<file path="src/rtl/spi_master.sv">
// ----------------------------------------------------------------------------
// spi_master
//  Initiator side of the SPI RAM link. Sends one command frame on SS_n/MOSI
//  (route bit cmd[1], then {cmd,wdata} MSB first) and, for cmd 11, captures
//  an RD_BITS response from MISO after RD_LATENCY idle cycles.
//
// Ports
//  clk          in   system clock (also SCK), rising edge
//  reset        in   synchronous, active-high
//  start        in   frame request, accepted only while idle
//  cmd[1:0]     in   00 wr-addr, 01 wr-data, 10 rd-addr, 11 rd-data
//  wdata[7:0]   in   address/data byte
//  busy         out  high outside IDLE
//  done         out  one-cycle pulse at frame completion
//  rdata        out  last captured read byte
//  rdata_valid  out  one-cycle pulse with done for cmd-11 frames
//  SS_n         out  active-low slave select
//  MOSI         out  serial data to slave
//  MISO         in   serial data from slave
// ----------------------------------------------------------------------------
module spi_master #(
   parameter int unsigned FRAME_BITS = 10,
   parameter int unsigned RD_BITS    = 8,
   parameter int unsigned RD_LATENCY = 2,
   parameter int unsigned IDLE_GAP   = 1
) (
   input  logic               clk,
   input  logic               reset,
   input  logic               start,
   input  logic [1:0]         cmd,
   input  logic [7:0]         wdata,
   output logic               busy,
   output logic               done,
   output logic [RD_BITS-1:0] rdata,
   output logic               rdata_valid,
   output logic               SS_n,
   output logic               MOSI,
   input  logic               MISO
);

   localparam int unsigned CNT_W = 4;

   typedef enum logic [2:0] {
      IDLE = 3'd0,
      SEND = 3'd1,
      WAIT = 3'd2,
      RECV = 3'd3,
      GAP  = 3'd4
   } state_t;

   state_t                state, state_nxt;
   logic [CNT_W-1:0]      cnt, cnt_nxt;
   logic [FRAME_BITS-1:0] shift, shift_nxt;
   logic                  rd_frame, rd_frame_nxt;
   logic [RD_BITS-1:0]    rx, rx_nxt;
   logic [RD_BITS-1:0]    rdata_nxt;
   logic                  busy_nxt, done_nxt, rdata_valid_nxt, ss_n_nxt, mosi_nxt;

   // State and registered outputs
   always_ff @(posedge clk) begin
      if (reset) begin
         state       <= IDLE;
         cnt         <= '0;
         shift       <= '0;
         rd_frame    <= 1'b0;
         rx          <= '0;
         rdata       <= '0;
         busy        <= 1'b0;
         done        <= 1'b0;
         rdata_valid <= 1'b0;
         SS_n        <= 1'b1;
         MOSI        <= 1'b0;
      end else begin
         state       <= state_nxt;
         cnt         <= cnt_nxt;
         shift       <= shift_nxt;
         rd_frame    <= rd_frame_nxt;
         rx          <= rx_nxt;
         rdata       <= rdata_nxt;
         busy        <= busy_nxt;
         done        <= done_nxt;
         rdata_valid <= rdata_valid_nxt;
         SS_n        <= ss_n_nxt;
         MOSI        <= mosi_nxt;
      end
   end

   // Next state; outputs are computed one cycle ahead so they leave flops
   always_comb begin
      state_nxt       = state;
      cnt_nxt         = cnt;
      shift_nxt       = shift;
      rd_frame_nxt    = rd_frame;
      rx_nxt          = rx;
      rdata_nxt       = rdata;
      done_nxt        = 1'b0;
      rdata_valid_nxt = 1'b0;
      ss_n_nxt        = 1'b1;
      mosi_nxt        = 1'b0;

      case (state)
         IDLE: begin
            if (start) begin
               state_nxt    = SEND;
               cnt_nxt      = '0;
               shift_nxt    = FRAME_BITS'({cmd, wdata});
               rd_frame_nxt = (cmd == 2'b11);
               ss_n_nxt     = 1'b0;
               mosi_nxt     = cmd[1];
            end
         end

         SEND: begin
            ss_n_nxt = 1'b0;
            if (cnt == CNT_W'(FRAME_BITS)) begin
               cnt_nxt = '0;
               if (!rd_frame) begin
                  state_nxt = GAP;
                  ss_n_nxt  = 1'b1;
                  done_nxt  = 1'b1;
               end else if (RD_LATENCY == 0) begin
                  state_nxt = RECV;
               end else begin
                  state_nxt = WAIT;
               end
            end else begin
               // cnt counts bits already on the wire; route bit is bit 0
               cnt_nxt   = cnt + CNT_W'(1);
               mosi_nxt  = shift[FRAME_BITS-1];
               shift_nxt = shift << 1;
            end
         end

         WAIT: begin
            ss_n_nxt = 1'b0;
            if (cnt == CNT_W'(RD_LATENCY - 1)) begin
               state_nxt = RECV;
               cnt_nxt   = '0;
            end else begin
               cnt_nxt = cnt + CNT_W'(1);
            end
         end

         RECV: begin
            ss_n_nxt = 1'b0;
            rx_nxt   = {rx[RD_BITS-2:0], MISO};
            if (cnt == CNT_W'(RD_BITS - 1)) begin
               state_nxt       = GAP;
               cnt_nxt         = '0;
               ss_n_nxt        = 1'b1;
               done_nxt        = 1'b1;
               rdata_valid_nxt = 1'b1;
               rdata_nxt       = rx_nxt;
            end else begin
               cnt_nxt = cnt + CNT_W'(1);
            end
         end

         GAP: begin
            if (cnt == CNT_W'(IDLE_GAP - 1)) begin
               state_nxt = IDLE;
               cnt_nxt   = '0;
            end else begin
               cnt_nxt = cnt + CNT_W'(1);
            end
         end

         default: begin
            state_nxt = IDLE;
            cnt_nxt   = '0;
         end
      endcase

      busy_nxt = (state_nxt != IDLE);
   end

endmodule

</file>
<file path="config.mk">
export PLATFORM = asap7
export DESIGN_NAME = spi_master
export DESIGN_NICKNAME = d
export VERILOG_FILES = /design/src/rtl/spi_master.sv
export SDC_FILE = /design/constraint.sdc
export NUM_CORES = 1
export LEC_CHECK = 0
export ABC_AREA = 0
export BUFFER_PORTS_ARGS = -buffer_cell BUFx3_ASAP7_75t_R
export CELL_PAD_IN_SITES_DETAIL_PLACEMENT = 1
export CELL_PAD_IN_SITES_GLOBAL_PLACEMENT = 2
export CORE_MARGIN = 1.2
export CORE_UTILIZATION = 34
export CORNER = BC
export CTS_CLUSTER_DIAMETER = 40
export DETAILED_ROUTE_END_ITERATION = 10
export PLACE_DENSITY = 0.81
export SYNTH_ARGS = -nofsm -noshare
export SYNTH_HDL_FRONTEND = slang
export SYNTH_SLANG_ARGS = --single-unit
</file>
<file path="constraint.sdc">
# times in ps, capacitances in fF
create_clock -name clk -period 181 [get_ports clk]
set_input_delay 54.3 -clock clk [delete_from_list [all_inputs] [get_ports clk]]
set_output_delay 54.3 -clock clk [all_outputs]
set_load 1 [all_outputs]
</file>
<file path="asap7_excerpts/config.mk">
# Some lines of asap7/config.mk
# A value set with ?= is a default, which the design's own settings replace.
export DONT_USE_CELLS          = *x1p*_ASAP7* *xp*_ASAP7*
export DONT_USE_CELLS          += SDF* ICG*
export MIN_ROUTING_LAYER       ?= M2
export MIN_CLK_ROUTING_LAYER   ?= M4
export MAX_ROUTING_LAYER       ?= M7
</file>
<file path="asap7_excerpts/tech.lef">
# Some lines of asap7/lef/asap7_tech_1x_201209.lef
LAYER M2
  TYPE ROUTING ;
  DIRECTION HORIZONTAL ;
  WIDTH 0.018 ;
  PITCH 0.045 0.036 ;
END M2
LAYER M3
  TYPE ROUTING ;
  DIRECTION VERTICAL ;
  PITCH 0.036 ;
  WIDTH 0.018 ;
END M3
LAYER M4
  TYPE ROUTING ;
  DIRECTION HORIZONTAL ;
  PITCH 0.048 ;
  WIDTH 0.024 ;
END M4
LAYER M5
  TYPE ROUTING ;
  DIRECTION VERTICAL ;
  PITCH 0.048 ;
  WIDTH 0.024 ;
END M5
LAYER M6
  TYPE ROUTING ;
  DIRECTION HORIZONTAL ;
  PITCH 0.064 ;
  WIDTH 0.032 ;
END M6
LAYER M7
  TYPE ROUTING ;
  DIRECTION VERTICAL ;
  PITCH 0.064 ;
  WIDTH 0.032 ;
  TYPE ROUTING ;
  DIRECTION VERTICAL ;
END M7
# Some lines of asap7/lef/asap7sc7p5t_28_R_1x_220121a.lef
SITE asap7sc7p5t
  CLASS CORE ;
  SIZE 0.054 BY 0.270 ;
END asap7sc7p5t
</file>
<file path="asap7_excerpts/setRC.tcl">
# Some lines of asap7/setRC.tcl
# kohm/um and fF/um, for estimates until the routed wires are extracted.
set_layer_rc -layer M2 -resistance 4.62311E-02 -capacitance 1.84542E-01
set_layer_rc -layer M3 -resistance 3.63251E-02 -capacitance 1.53955E-01
set_layer_rc -layer M4 -resistance 2.03083E-02 -capacitance 1.89434E-01
set_layer_rc -layer M5 -resistance 1.93005E-02 -capacitance 1.71593E-01
set_layer_rc -layer M6 -resistance 1.18619E-02 -capacitance 1.76146E-01
set_layer_rc -layer M7 -resistance 1.25311E-02 -capacitance 1.47030E-01
set_wire_rc -signal -resistance 3.23151E-02 -capacitance 1.73323E-01
set_wire_rc -clock -resistance 5.13971E-02 -capacitance 1.44549E-01
</file>
<file path="asap7_excerpts/cells.lib">
/* An excerpt, not the whole library; the values are those that the flow read. Cells: for some kinds
   of gate, the type with the most instances after synthesis (run 1). Some cells of the worst setup
   path after layout (run 1) are included. Some of that path's arcs have their delay table, with
   only the index points near the path's slews and loads. Where several tables fit an arc's edges,
   the slowest sets its delay; tables that set no delay on this path are left out. All files have
   the units and conditions of the first. Other cells, attributes and tables are omitted. */
/* asap7/lib/NLDM/asap7sc7p5t_AO_RVT_FF_nldm_211120.lib.gz */
library (asap7sc7p5t_AO_RVT_FF_nldm_211120) {
  delay_model : table_lookup;
  capacitive_load_unit (1,ff);
  leakage_power_unit : "1pW";
  time_unit : "1ps";
  voltage_unit : "1V";
  nom_temperature : 0;
  nom_voltage : 0.77;
  operating_conditions (PVT_0P77V_0C) {
    process : 1;
    temperature : 0;
    voltage : 0.77;
  }
  lu_table_template (delay_template_7x7_x1) {
    variable_1 : input_net_transition;
    variable_2 : total_output_net_capacitance;
  }
  cell (AOI211x1_ASAP7_75t_R) {
    area : 0.17496;
    pin (Y) {
      direction : output;
      function : "(!A1 * !B * !C) + (!A2 * !B * !C)";
      timing () {
        related_pin : "B";
        timing_sense : negative_unate;
        timing_type : combinational;
        when : "(!A1 * A2 * !C)";
        cell_rise (delay_template_7x7_x1) {
          index_1 ("10, 20, 40");
          index_2 ("0.72, 1.44");
          values ( \
            "10.4852, 13.2972", \
            "12.3582, 15.5187", \
            "15.0348, 18.7888" \
          );
        }
      }
    }
    pin (A1) {
      direction : input;
      capacitance : 0.91577;
    }
    pin (A2) {
      direction : input;
      capacitance : 0.997;
    }
    pin (B) {
      direction : input;
      capacitance : 0.975073;
    }
    pin (C) {
      direction : input;
      capacitance : 1.05968;
    }
  }
}
/* asap7/lib/NLDM/asap7sc7p5t_INVBUF_RVT_FF_nldm_220122.lib.gz */
library (asap7sc7p5t_INVBUF_RVT_FF_nldm_211120) {
  lu_table_template (delay_template_7x7_x1) {
    variable_1 : input_net_transition;
    variable_2 : total_output_net_capacitance;
  }
  cell (BUFx3_ASAP7_75t_R) {
    area : 0.08748;
    pin (Y) {
      direction : output;
      function : "A";
      timing () {
        related_pin : "A";
        timing_sense : positive_unate;
        timing_type : combinational;
        cell_fall (delay_template_7x7_x1) {
          index_1 ("10, 20, 40");
          index_2 ("2.88, 5.76, 11.52");
          values ( \
            "15.4008, 18.1104, 22.91", \
            "18.4813, 21.196, 26.0084", \
            "23.1935, 26.0286, 30.9357" \
          );
        }
      }
    }
    pin (A) {
      direction : input;
      capacitance : 0.693513;
    }
  }
  cell (INVx1_ASAP7_75t_R) {
    area : 0.04374;
    pin (Y) {
      direction : output;
      function : "!A";
      timing () {
        related_pin : "A";
        timing_sense : negative_unate;
        timing_type : combinational;
        cell_fall (delay_template_7x7_x1) {
          index_1 ("20, 40, 80");
          index_2 ("1.44, 2.88");
          values ( \
            "10.1602, 14.3589", \
            "13.0167, 18.6943", \
            "16.525, 24.021" \
          );
        }
      }
    }
    pin (A) {
      direction : input;
      capacitance : 0.683716;
    }
  }
}
/* asap7/lib/NLDM/asap7sc7p5t_OA_RVT_FF_nldm_211120.lib.gz */
library (asap7sc7p5t_OA_RVT_FF_nldm_211120) {
  lu_table_template (delay_template_7x7_x1) {
    variable_1 : input_net_transition;
    variable_2 : total_output_net_capacitance;
  }
  cell (OA211x2_ASAP7_75t_R) {
    area : 0.11664;
    leakage_power () {
      value : 109.87;
    }
    pin (Y) {
      direction : output;
      function : "(A1 * B * C) + (A2 * B * C)";
      timing () {
        related_pin : "A2";
        timing_sense : positive_unate;
        timing_type : combinational;
        cell_fall (delay_template_7x7_x1) {
          index_1 ("20, 40");
          index_2 ("1.44, 2.88");
          values ( \
            "26.6167, 29.4031", \
            "32.2548, 35.0184" \
          );
        }
      }
    }
    pin (A1) {
      direction : input;
      capacitance : 0.541166;
    }
    pin (A2) {
      direction : input;
      capacitance : 0.570419;
    }
    pin (B) {
      direction : input;
      capacitance : 0.437017;
    }
    pin (C) {
      direction : input;
      capacitance : 0.447261;
    }
  }
}
/* asap7/lib/NLDM/asap7sc7p5t_SIMPLE_RVT_FF_nldm_211120.lib.gz */
library (asap7sc7p5t_SIMPLE_RVT_FF_nldm_250407) {
  lu_table_template (delay_template_7x7) {
    variable_1 : input_net_transition;
    variable_2 : total_output_net_capacitance;
  }
  cell (NAND2x1_ASAP7_75t_R) {
    area : 0.08748;
    cell_leakage_power : 73.0228;
    leakage_power () {
      value : 73.0228;
    }
    pin (Y) {
      direction : output;
      function : "(!A) + (!B)";
    }
    pin (A) {
      direction : input;
      capacitance : 1.07898;
    }
    pin (B) {
      direction : input;
      capacitance : 1.08055;
    }
  }
  cell (OR3x1_ASAP7_75t_R) {
    area : 0.08748;
    pin (Y) {
      direction : output;
      function : "(A) + (B) + (C)";
      timing () {
        related_pin : "A";
        timing_sense : positive_unate;
        timing_type : combinational;
        cell_fall (delay_template_7x7) {
          index_1 ("10, 20");
          index_2 ("0.72, 1.44, 2.88");
          values ( \
            "19.2306, 21.7854, 26.045", \
            "22.079, 24.6317, 28.8915" \
          );
        }
      }
    }
    pin (A) {
      direction : input;
      capacitance : 0.653695;
    }
    pin (B) {
      direction : input;
      capacitance : 0.613187;
    }
    pin (C) {
      direction : input;
      capacitance : 0.646268;
    }
  }
}
/* asap7/lib/NLDM/asap7sc7p5t_SEQ_RVT_FF_nldm_220123.lib */
library (asap7sc7p5t_SEQ_RVT_FF_nldm_220123) {
  cell (DFFHQNx1_ASAP7_75t_R) {
    area : 0.2916;
    leakage_power () {
      value : 150.698;
    }
    pin (QN) {
      direction : output;
      function : "IQN";
    }
    pin (CLK) {
      direction : input;
      capacitance : 0.52201;
    }
    pin (D) {
      direction : input;
      capacitance : 0.62135;
    }
    ff (IQN,IQNN) {
      clocked_on : "CLK";
      next_state : "!D";
    }
  }
}
</file>
# Word level (Yosys, flattened, before mapping)
# Index checks and enable logic that the tools add are counted.
word_totals:
  regBits: 38
  inputBits: 14
  output_inout_bits: 13
  wordCells: 56
op_classes:
  add_sub_neg: 1
  eq_ne: 10
  mux: 25
  bitwise: 1
  n_reduce_logical: 8
op_table:
  columns: ["cell", "count"]
  rows:
  - ["$mux W10", 2]
  - ["$mux W4", 5]
  - ["$pmux W10 S2", 1]
  - ["$pmux W4 S5", 1]
  - ["$mux W3", 6]
  - ["$pmux W3 S5", 1]
  - ["$eq A3 B2 Y1 const B", 2]
  - ["$mux W1", 6]
  - ["$add A4 B1 Y4 const B", 1]
  - ["$eq A4 B1 Y1 const B", 1]
  - ["$eq A4 B3 Y1 const B", 1]
  - ["$eq A4 B4 Y1 const B", 1]
  - ["$logic_not A4 Y1", 1]
  - ["$ne A2 B2 Y1 const B", 2]
  - ["$pmux W1 S2", 2]
  - ["$pmux W1 S4", 1]
  - ["$reduce_and A2 Y1", 2]
  - ["$eq A3 B1 Y1 const B", 1]
  - ["$eq A3 B3 Y1 const B", 1]
  - ["$logic_not A3 Y1", 1]
  - ["$reduce_and A3 Y1", 1]
  - ["$reduce_bool A3 Y1", 1]
  - ["$eq A2 B2 Y1 const B", 1]
  - ["$reduce_bool A2 Y1", 1]
  - ["2 further kinds", 2]

# Logic depth before layout (Yosys ltp)
# Gate-level depths: netlist (run 1).
depth:
  word_depth: 4
  depth_mapped: 8

# Worst setup path after synthesis (run 1)
# No wires, ideal clock.
synth_timing:
  path_kind: "flip-flop to flip-flop"
  from: "register cnt[1]"
  to: "register rdata[1]"
  setup_time_ps: 10.1
  arrival_ps: 166.0
  path_slack_ps: 4.9
  stages_incl_launch_ff: 8
  n_path_buf: 2
  path_cell_list: "DFFHQNx1 > BUFx6f > OR2x2 > OR3x2 > NOR2x2 > BUFx6f > NAND2x1 > OA211x2"
synth_between:
  elab_chain_len: 2
synth_rtl:
  columns: ["item", "line_no", "source"]
  rows:
  - ["start: declaration", "52", "logic [CNT_W-1:0] cnt, cnt_nxt;"]
  - ["start signal: assignment", "75", "cnt <= cnt_nxt;"]
  - ["$eq A4 B3 Y1", "147", "if (cnt == CNT_W'(RD_BITS - 1)) begin"]
  - ["$reduce_and A2 Y1 (no source line)", null, null]
  - ["end signal: assignment", "79", "rdata <= rdata_nxt;"]
  - ["end: declaration", "34", "output logic [RD_BITS-1:0] rdata,"]
# No other way between the ends.
# A chain may end at the register's enable or synchronous reset.

# Worst setup path after layout (run 1)
layout_timing:
  from: "register state[2]"
  to: "register shift[3]"
layout_between:
  elab_chain_len: 3
  word_cells_on_any_way: 7
  classes_between: "eq/ne: 3; mux: 1; reduce/logical: 3"
layout_rtl:
  columns: ["item", "line_no", "source"]
  rows:
  - ["start: declaration", "51", "state_t state, state_nxt;"]
  - ["start signal: assignment", "74", "state <= state_nxt;"]
  - ["$eq A3 B1 Y1 / $logic_not A3 Y1 (equally long branches)", "101", "case (state)"]
  - ["$ne A2 B2 Y1 (no source line) / $reduce_bool A2 Y1 (equally long branches)", null, null]
  - ["$reduce_and A3 Y1 (no source line)", null, null]
  - ["end signal: assignment", "76", "shift <= shift_nxt;"]
  - ["end: declaration", "53", "logic [FRAME_BITS-1:0] shift, shift_nxt;"]
# Several ways; a longest one is shown, not always the timed one.

# Cells and area after synthesis (run 1), for the excerpt's cell types
synth_cell_usage:
  columns: ["lib_cell", "count", "area_um2"]
  rows:
  - ["DFFHQNx1", 38, 11.081]
  - ["NAND2x1", 26, 2.274]
  - ["OA211x2", 25, 2.916]
  - ["INVx1", 25, 1.094]
  - ["AOI211x1", 10, 1.750]
  - ["OR3x1", 10, 0.875]
  - ["BUFx3", 3, 0.262]
  - ["other types (21)", 66, 6.940]
  - ["all cells", 203, 27.192]

# Slew, load and delay along the final worst setup path (run 1)
# With extracted wires. A load is pins plus wire; the timer also models wire resistance, so a delay can differ from the table's value at that load.
layout_launch:
  path_kind: "flip-flop to flip-flop"
  launch_clk_at_ps: 39.2
layout_path_arcs:
  columns: ["lib_cell", "pins", "edges", "input_wire_delay_ps", "input_slew_ps", "fanout", "load_fF", "cell_delay_ps"]
  rows:
  - ["DFFHQNx1", "CLK->QN", "rise->rise", 0.0, 26.5, 2, 2.19, 45.2]
  - ["INVx1", "A->Y", "rise->fall", 0.2, 22.1, 2, 1.59, 10.9]
  - ["BUFx3", "A->Y", "fall->fall", 0.1, 13.4, 6, 5.41, 18.4]
  - ["OR3x1", "A->Y", "fall->fall", 0.3, 13.2, 2, 2.17, 24.8]
  - ["BUFx6f", "A->Y", "fall->fall", 0.2, 16.4, 18, 16.83, 18.7]
  - ["OA211x2", "A2->Y", "fall->fall", 6.6, 28.3, 1, 1.12, 28.3]
  - ["AOI211x1", "B->Y", "fall->rise", 0.1, 10.3, 1, 0.68, 10.3]
layout_path_end:
  arrival_ps: 203.3
  t_required_ps: 210.2
  path_slack_ps: 6.9

==> results of run 1 <==
-- metal layers --
| metal | vias up | part of all wire, % | track usage [%] | wire [um] |
|---|---|---|---|---|
| M1 | 774 | - | - | - |
| M2 | 992 | 43 | 10.3 | 207 |
| M3 | 57 | 47 | 9.99 | 230 |
| M4 | 19 | 6.4 | 2.27 | 31 |
| M5 | 0 | 3.5 | 1.79 | 17 |
| M6 | 0 | 0 | 0 | 0 |
| M7 | - | 0 | 0 | 0 |
-- per-stage QoR --
stage                     power [mW]  setup WS (ps)  cells
after global routing           0.623          0.363    307
after CTS                      0.610          0.589    307
final                          0.604           6.92    307
after floorplan                0.423           4.86    203
after global placement         0.448           3.39    299
after detailed placement       0.448           2.29    299
-- synth_stat cells, drive strengths merged --
cell / count
NOR2: 8
OA22: 2
AOI211: 10
AOI22: 1
OA211: 25
INV: 26
AOI21: 4
OA21: 3
NAND2: 26
AO21: 4
NAND3: 1
BUF: 15
AND2: 4
AO32: 1
AND3: 9
XNOR2: 3
OR3: 11
AO22: 1
OR2: 3
DFFHQN: 38
AND4: 6
OAI22: 2
-- worst paths after layout --
path / slack [ps] / to
worst max-delay path: 7 / shift[3]$_SDFFE_PP0P_
worst min-delay path: 26 / busy$_SDFF_PP0_
worst max register to register: 7 / shift[3]$_SDFFE_PP0P_
worst min register to register: 41 / shift[1]$_SDFFE_PP0P_
-- where the power goes --
group	total [mW]	switching (mW)	internal [mW]
clock network	0.168	0.111	0.0569
registers	0.341	0.00879	0.332
logic	0.0951	0.0464	0.0487
-- cell type report --
class | count | share of cell area (%)
timing repair buffer | 47 | 13.2
clock inverter | 2 | 0.448
multi-input combinational | 124 | 41.5
inverter | 26 | 3.58
tap | 64 | 5.73
sequential | 38 | 34.1
clock buffer | 6 | 1.48
-- flip-flops by register name (all words and copies together), names as in the netlist --
| register | flops |
|---|---|
| done | 1 |
| rdata | 8 |
| MOSI | 1 |
| busy | 1 |
| rd_frame | 1 |
| shift | 10 |
| SS_n | 1 |
| cnt | 4 |
| state | 3 |
| rdata_valid | 1 |
| rx | 7 |
-- worst max-delay path, stage by stage (launching register included) --
cell	delay [ps]
DFFHQNx1	45
INVx1	11
BUFx3	18
OR3x1	25
BUFx6f	19
OA211x2	28
AOI211x1	10
-- logic make-up (layout without fill, tap and decap cells) --
kind of cell	Yosys count	after routing	share of synthesized area, %
XOR/XNOR	3	3	1.77
AND/OR/NAND/NOR	68	68	23.1
AO/OA/AOI/OAI	53	53	24.9
flip-flops	38	38	40.8
buffers and inverters	41	81	9.54
-- what timing repair did --
item / 4_1_cts / 5_1_grt
hold buffers: 0 / 0
setup endpoints to repair: 0 / 9
resized for setup: 0 / 2
==> reports/metrics.yaml, run 1 <==
placed_design:
  port_buffers: 26
  placed_area_sq_um: 31.9
  hpwl_um: 364
  place_congestion: 0.535
timing:
  tns_ps: 0
  finalHoldViolCount: 0
  whs_ps: 25.8
  skew_ps: 3.29
  setup_viol: 0
  slew_viol_final: 0
  fin_crit_sh_pct: 96.2
  post-route-min-period_ps: 174
  fmax_mhz: 5740
  tightest_slew_ps: 42.5
  rsz0062_at_grt: "no"
  slew_headroom_pct: 86.7
synth:
  synth_cell_types: 28
  synthesis.area_sq_um: 27.2
  ys_seq_elements: 38
  synth.net_count: 217
  synth_top_area_share_pct: 40.8
  syn-instance-count: 203
  synthTopCellsByArea: "DFFHQNx1 (41%), OA211x2 (11%), NAND2x1 (8.4%)"
  synth_seq_area_share_pct: 40.8
  synth_top_area_cell: "DFFHQNx1"
  postSynthAreaPerCell_sq_um: 0.134
  synth_warnings: 1
run_status:
  status: "completed"
critical_path:
  ff2ff_path_depth: 6
  r2r_start: "state[2]$_SDFF_PP0_"
  cp-end-kind: "flop"
  startpoint: "state[2]$_SDFF_PP0_"
  cp_data_arrival_time_ps: 203
  worstPathMaxFanout: 18
  critPathRequiredTime_ps: 210
  path_class: "reg -> reg"
  start_kind: "flop"
clock_network:
  cts_root_buffer: "BUFx2"
  cts_buffer_depth: 2
  cts_tree: "done"
  cts-buffers-inserted: 5
  h-tree-depth: 2
  clock_sinks: 38
  clock_latency_ps: 40
  cts_setup_buffers: 0
  clk_transition_reported_paths_ps: 28
layout:
  nFillCells: 479
  layout.cells.most_common: "BUFx3"
  final_cell_area_sq_um: 32.6
  nets: 256
  antenna_cells: 0
  layout_common_cells: "BUFx3 (44), DFFHQNx1 (37), NAND2x1 (26)"
  multiInputGateArea_sq_um: 13.5
  register_area_sq_um: 11.1
  synthToLayoutAreaGrowth_pct: 19.8
  drive_above_1_share_pct: 41.2
  postLayoutCoreUtil_pct: 42.6
global_routing:
  grt_max_degree: 23
  overflow: 0
  grt_pass1_vias: 1842
  track_usage_pct: 5.00
  grt_pass1_wl_um: 819
routing:
  dr.pass1.iters: 3
  ant_nets: 0
  drt_iter0_markers: 60
  avgViaCountPerCell: 6.00
  num_vias: 1842
  route.detailed.drc: 0
  wl_per_cell_um: 1.59
  drt-total-wl_um: 487
floorplan:
  die_area_sq_um: 129
  coreArea_sq_um: 76.5
  die_y_um: 11.3
  initial_utilization_pct: 35.5
  die_w_um: 11.3
  ios: 27
  rows: 32
min_path:
  hp-class: "in -> reg"
  hold_start: "reset"
  holdPathStages: 2
power:
  peakVddDrop_uv: 4630
  p_leak_nw: 21.3
  power_density_nw_per_um2: 18500
flow_run:
  maxCapViolations: 0
Power figures use the tool's default switching activity.
==> run 2, diff against run 1 <==
--- a/config.mk
+++ b/config.mk
@@ -5,7 +5,7 @@
 export SDC_FILE = /design/constraint.sdc
 export NUM_CORES = 1
 export LEC_CHECK = 0
-export ABC_AREA = 0
+export ABC_AREA = 1
 export BUFFER_PORTS_ARGS = -buffer_cell BUFx3_ASAP7_75t_R
 export CELL_PAD_IN_SITES_DETAIL_PLACEMENT = 1
 export CELL_PAD_IN_SITES_GLOBAL_PLACEMENT = 2
==> run 2 against run 1 <==
  * First-iteration DRC count is 78% lower
  * Critical path depth is 1 lower
  * Hold slack better by 0.39 ps
  * Via count is 1.4% higher
  * Final cell count is 8.5% higher
  * Largest power group unchanged
==> reports/metrics.yaml, run 2 <==
run_status:
  status: "completed"
synth:
  synth.top_cells.by_count: "DFFHQNx1 (38), INVx1 (28), NAND2x1 (27)"
  synth.net_count: 240  # +11%
  synth_warnings: 1  # unchanged
  synthesis.area_sq_um: 29.4  # +8.1%
  ys.flop_type: "DFFHQNx1"
  synth_top_area_cell: "DFFHQNx1"
  synth_top_area_share_pct: 37.7  # -3.1 points
  synth_most_common_cell: "DFFHQNx1"
  ys_seq_elements: 38  # unchanged
  syn-instance-count: 226  # +11%
  synth_cell_types: 30  # +7.1%
  synth_seq_area_share_pct: 37.7  # -3.1 points
  synthTopCellsByArea: "DFFHQNx1 (38%), NAND2x1 (8.0%), AOI21x1 (7.5%)"
  postSynthAreaPerCell_sq_um: 0.130  # -2.9%
  async_reset_ff_share_pct: 0  # unchanged
layout:
  final_cell_count_no_fill: 333  # +8.5%
  largest_reg_flops: 10  # unchanged
  nFillCells: 519  # +8.4%
  synthToLayoutAreaGrowth_pct: 17.7
  nets: 280  # +9.4%
  reg_top3: "shift (10), rdata (8), rx (7)"
  postLayoutCoreUtil_pct: 42.0  # -0.53 points
  antenna_cells: 0  # unchanged
  layout_common_cells: "BUFx3 (40), DFFHQNx1 (37), INVx1 (28)"
  drive_above_1_share_pct: 31.8  # -9.3 points
  layout.cells.most_common: "BUFx3"
  multiInputGateArea_sq_um: 15.6  # +15%
  regMostFlops: "shift"
  register_area_sq_um: 11.1  # unchanged
timing:
  fin_crit_sh_pct: 96.4  # +0.21 points
  tightest_slew_ps: 58.2  # +15.6 ps
  slew_viol_final: 0  # unchanged
  setup_viol: 0  # unchanged
  slew_headroom_pct: 81.8  # -4.9 points
  post-route-min-period_ps: 174  # +0.387 ps
  finalHoldViolCount: 0  # unchanged
  whs_ps: 26.2  # +0.392 ps
  skew_ps: 3.95  # +0.660 ps
  rsz0062_at_grt: "no"
  tns_ps: 0  # unchanged
  fmax_mhz: 5730  # -0.22%
critical_path:
  rrSetupSlack_ps: 7  # about the same
  path_class: "reg -> reg"
  worstPathMaxFanout: 19  # +1
  cp_data_arrival_time_ps: 202  # about the same
  cpPeakStageDelay_ps: 54  # +8 ps
  cp-end-kind: "flop"
  crit_family: "simple AND/OR/NAND/NOR gates"
  r2r_start: "state[0]$_SDFF_PP0_"
  critPathRequiredTime_ps: 209  # -2 ps
  crit-reg2reg-capture: "SS_n$_SDFF_PP1_"
  crit_buf_inv: 2  # -1
  path_cells: "BUFx3 -> NOR2x2 -> INVx5 -> OR3x2 -> NAND3x2"
  start_kind: "flop"
  slowest_stage: "DFFHQNx1"
  ff2ff_path_depth: 5  # -1
floorplan:
  coreArea_sq_um: 82.3  # +7.5%
  die_y_um: 11.7  # +3.1%
  rows: 33  # +3.1%
  initial_utilization_pct: 35.7  # +0.19 points
  die_area_sq_um: 137  # +6.4%
  ios: 27  # unchanged
  die_w_um: 11.7  # +3.1%
routing:
  avgViaCountPerCell: 5.61  # -6.6%
  drt_iter0_markers: 13  # -78%
  wl_m2_um: 223  # +7.7%
  num_vias: 1867  # +1.4%
  wl_m4_um: 26  # -16%
  wl_per_cell_um: 1.45  # -8.6%
  ant_nets: 0  # unchanged
  route.detailed.drc: 0  # unchanged
  route.m3.wl_um: 212  # -7.8%
  drt-total-wl_um: 483  # -0.82%
  dr.pass1.iters: 3  # unchanged
placed_design:
  port_buffers: 26  # unchanged
  place_inst: 324  # +8.4%
  hpwl_um: 393  # +8.1%
  place_congestion: 0.515  # -3.8%
flow_run:
  maxCapViolations: 0  # unchanged
clock_network:
  cts_buffer_depth: 2  # unchanged
  cts_root_buffer: "BUFx2"
  h-tree-depth: 2  # unchanged
  clk_transition_reported_paths_ps: 29  # +2 ps
  clock_sinks: 38  # unchanged
  ctsHoldBuffers: 0  # unchanged
  cts-buffers-inserted: 5  # unchanged
  clock_latency_ps: 40  # about the same
  cts_tree: "done"
min_path:
  holdPathStages: 2  # unchanged
  hold_start: "reset"
  hp-class: "in -> reg"
  min_to: "rdata_valid$_SDFF_PP0_"
global_routing:
  grt_pass1_wl_um: 828  # +1.1%
  grt_pass1_vias: 1902  # +3.3%
  grt_max_degree: 20  # -13%
  overflow: 0  # unchanged
  track_usage_pct: 4.62  # -0.37 points
power:
  power_density_nw_per_um2: 18100  # -2.3%
  peakVddDrop_uv: 3900  # -16%
  p_leak_nw: 21.8  # +2.4%
  power_uw: 627  # +3.8%
## run 2: cell count changes after synthesis, moves of 7 or more
cell / delta
OA211x2: -24
OAI21x1: +19
AOI21x1: +15
NOR2x1: +15
AOI211x1: -10
OR3x1: -10
NAND2x2: +7
## run 2: worst register-to-register path, stage by stage, from the launching register on
cell and delay [ps]:
DFFHQNx1 54, BUFx3 22, NOR2x2 17, INVx5 20, OR3x2 38, NAND3x2 14
## run 2: metal layers
layer / vias up / GRT usage, % / share of wire, %
M1: 801 / - / -
M2: 991 / 11.0 / 46
M3: 54 / 8.50 / 44
M4: 21 / 1.55 / 5.4
M5: 0 / 1.63 / 4.1
M6: 0 / 0 / 0
M7: - / 0 / 0
## run 2: what timing repair did
action	CTS	global route
setup buffers	0	1
setup endpoints to repair	1	1
gates resized for setup	1	0
## run 2: how the worst max path moves through the flow
stage / cells past startpoint / startpoint / to
2_1_floorplan: 7 / state[2]$_SDFF_PP0_ / shift[1]$_SDFFE_PP0P_
3_3_place_gp: 6 / state[1]$_SDFF_PP0_ / busy$_SDFF_PP0_
3_5_place_dp: 6 / state[1]$_SDFF_PP0_ / busy$_SDFF_PP0_
4_1_cts: 5 / state[1]$_SDFF_PP0_ / SS_n$_SDFF_PP1_
5_1_grt: 7 / state[1]$_SDFF_PP0_ / shift[4]$_SDFFE_PP0P_
6_report: 5 / state[0]$_SDFF_PP0_ / SS_n$_SDFF_PP1_
## run 2: cell families after synthesis
logic type | count (synthesis) | synth area share [%]
AO/OA/AOI/OAI | 59 | 23.3
XOR/XNOR | 1 | 0.546
buffers and inverters | 42 | 9.33
flip-flops | 38 | 37.7
AND/OR/NAND/NOR | 86 | 29.2
## run 2: layout make-up
cell class,instances,area share (%)
Clock buffer,5,1.05
Clock inverter,3,0.717
Inverter,33,4.60
Multi-Input combinational cell,146,45.0
Sequential cell,38,32.1
Tap cell,66,5.56
Timing Repair Buffer,42,11.0
## run 2: through the flow
step	setup WS, ps	instance area (sq um)
final	6.53	34.6
after global routing	0.658	34.6
after CTS	4.62	34.5
after detailed placement	3.11	33.9
after global placement	6.16	33.9
after floorplan	7.26	29.4
## run 2: power by group
group / internal (mW) / switching, mW
sequential: 0.331 / 0.00943
clock: 0.0489 / 0.118
combinational: 0.0499 / 0.0696
total: 0.430 / 0.197
==> run 3, diff against run 2 <==
--- a/config.mk
+++ b/config.mk
@@ -14,7 +14,7 @@
 export CORNER = BC
 export CTS_CLUSTER_DIAMETER = 40
 export DETAILED_ROUTE_END_ITERATION = 10
-export PLACE_DENSITY = 0.81
+export PLACE_DENSITY = 0.83
 export SYNTH_ARGS = -nofsm -noshare
 export SYNTH_HDL_FRONTEND = slang
 export SYNTH_SLANG_ARGS = --single-unit
==> run 3 against run 2 <==
  * Core utilization is 0.25 points higher
  * Sequential share of layout area fell by 0.10 points
  * Total power is 9.3% higher
  * Hold slack worse by 0.31 ps
  * Register-to-register slack about the same
  * Clock-buffer cell count is 2 higher
  * Largest cell class unchanged
  * Largest power group unchanged
==> reports/metrics.yaml, run 3 (synthesized netlist as in run 2, its figures left out) <==
floorplan:
  die_y_um: 11.7  # unchanged
  ios: 27  # unchanged
  coreArea_sq_um: 82.3  # unchanged
  die_area_sq_um: 137  # unchanged
  initial_utilization_pct: 35.7  # unchanged
  die_w_um: 11.7  # unchanged
  rows: 33  # unchanged
routing:
  dr.pass1.iters: 2  # -1
  drt-total-wl_um: 487  # +0.83%
  num_vias: 1855  # -0.64%
  ant_nets: 0  # unchanged
  route.detailed.drc: 0  # unchanged
  drt_iter0_markers: 40  # +27
  avgViaCountPerCell: 5.60  # about the same
  wl_per_cell_um: 1.47  # +1.4%
min_path:
  hp-class: "in -> reg"
  min_to: "state[1]$_SDFF_PP0_"
  holdPathStages: 2  # unchanged
  hold_start: "reset"
run_status:
  status: "completed"
layout:
  regMostFlops: "shift"
  largest_reg_flops: 10  # unchanged
  layout.cells.most_common: "BUFx3"
  antenna_cells: 0  # unchanged
  nets: 278  # -0.71%
  nFillCells: 526  # +1.3%
  register_area_sq_um: 11.1  # +0.26%
  synthToLayoutAreaGrowth_pct: 18.4
  layout_common_cells: "BUFx3 (37), DFFHQNx1 (35), INVx1 (28)"
  final_cell_area_sq_um: 34.8  # +0.59%
  drive_above_1_share_pct: 32.1  # +0.24 points
  multiInputGateArea_sq_um: 15.6  # unchanged
  reg_top3: "shift (10), rdata (8), rx (7)"
placed_design:
  port_buffers: 26  # unchanged
  place_congestion: 0.531  # +3.2%
  hpwl_um: 384  # -2.4%
  placed_area_sq_um: 33.6  # -0.77%
global_routing:
  grt_pass1_wl_um: 841  # +1.6%
  grt_pass1_vias: 1933  # +1.6%
  track_usage_pct: 4.67  # +0.048 points
  grt_max_degree: 20  # unchanged
  overflow: 0  # unchanged
clock_network:
  cts-buffers-inserted: 5  # unchanged
  clock_latency_ps: 40  # about the same
  clk_transition_reported_paths_ps: 28  # about the same
  cts_tree: "done"
  cts_root_buffer: "BUFx2"
  h-tree-depth: 2  # unchanged
  clock_sinks: 38  # unchanged
  cts_buffer_depth: 2  # unchanged
timing:
  tightest_slew_ps: 50.2  # -8.00 ps
  post-route-min-period_ps: 175  # +0.797 ps
  setup_viol: 0  # unchanged
  skew_ps: 4.27  # +0.317 ps
  finalHoldViolCount: 0  # unchanged
  fin_crit_sh_pct: 96.8  # +0.44 points
  rsz0062_at_grt: "yes"
  slew_viol_final: 0  # unchanged
  slew_headroom_pct: 84.3  # +2.5 points
  fmax_mhz: 5710  # -0.45%
critical_path:
  rrSetupSlack_ps: 6  # about the same
  cp_data_arrival_time_ps: 208  # +6 ps
  ff2ff_path_depth: 7  # +2
  start_kind: "flop"
  cp-end-kind: "flop"
  r2r_start: "state[1]$_SDFF_PP0_"
  path_class: "reg -> reg"
  crit-reg2reg-capture: "cnt[1]$_SDFFE_PP0P_"
  critPathRequiredTime_ps: 214  # +6 ps
  worstPathMaxFanout: 7  # -12
power:
  power_density_nw_per_um2: 19700  # +8.7%
  power_uw: 685  # +9.3%
  peakVddDrop_uv: 5830  # +50%
  p_leak_nw: 22.3  # +2.3%
flow_run:
  maxCapViolations: 0  # unchanged
==> run 3: changes by cell type in the layout (fill, tap and decap cells not counted) <==
cell	change
BUFx3	-3
BUFx12	+2
DFFHQNx1	-2
DFFHQNx2	+2
BUFx6f	+1
INVx3	-1
INVx5	-1
==> run 3: power by group <==
group,internal (mW),switching [mW]
sequential,0.331,0.00985
clock,0.115,0.113
combinational,0.0473,0.0687
total,0.493,0.192
==> run 3: how the worst max path moves through the flow <==
stage                             start                    end  slack [ps]
global route        state[1]$_SDFF_PP0_    cnt[1]$_SDFFE_PP0P_          -1
global placement    state[1]$_SDFF_PP0_        MOSI$_SDFF_PP0_           4
CTS                 state[1]$_SDFF_PP0_        SS_n$_SDFF_PP1_           2
detailed placement  state[1]$_SDFF_PP0_        MOSI$_SDFF_PP0_           1
finish              state[1]$_SDFF_PP0_    cnt[1]$_SDFFE_PP0P_           6
floorplan           state[2]$_SDFF_PP0_  shift[1]$_SDFFE_PP0P_           7
==> run 3: final cells by class <==
cell class                 instances  area share [%]
inverter                          33            4.57
sequential                        38            32.0
tap                               66            5.53
clock inverter                     1           0.210
clock buffer                       7            2.39
timing repair buffer              40            10.6
multi-input combinational        146            44.8
==> run 3: per-layer routing <==
metal | share of wire, % | wire length, um | track usage [%]
M2 | 45 | 217 | 10.6
M4 | 3.7 | 18 | 1.23
M5 | 5.7 | 28 | 2.23
M7 | 0 | 0 | 0
M6 | 0 | 0 | 0
M3 | 46 | 222 | 8.81
==> run 3: per-stage QoR <==
stage               util, %  setup TNS (ps)  hold WS (ps)  instances  setup WS [ps]
global placement       40.8               0          35.4        321           3.52
floorplan                 -               0          34.3        226           7.26
detailed placement     40.8               0          35.6        321          0.960
global route           42.3           -1.30          24.7        331          -1.30
finish                 42.3               0          25.9        331           5.73
CTS                    42.0               0          24.9        329           2.48
==> run 3: what timing repair did <==
item | 4_1_cts | 5_1_grt
setup endpoints to repair | 1 | 13
hold buffers | 0 | 0
setup buffers | 0 | 2
gates resized for setup | 1 | 2
hold endpoints to repair | 0 | 0
cloned | 0 | 0
==> run 3: worst max-delay path, stage by stage (launching register included) <==
cell,delay (ps)
DFFHQNx2,52
BUFx6f,18
NOR3x1,26
BUFx6f,22
NOR2x2,12
NAND3x1,19
NAND2x1,9
AOI21x1,9
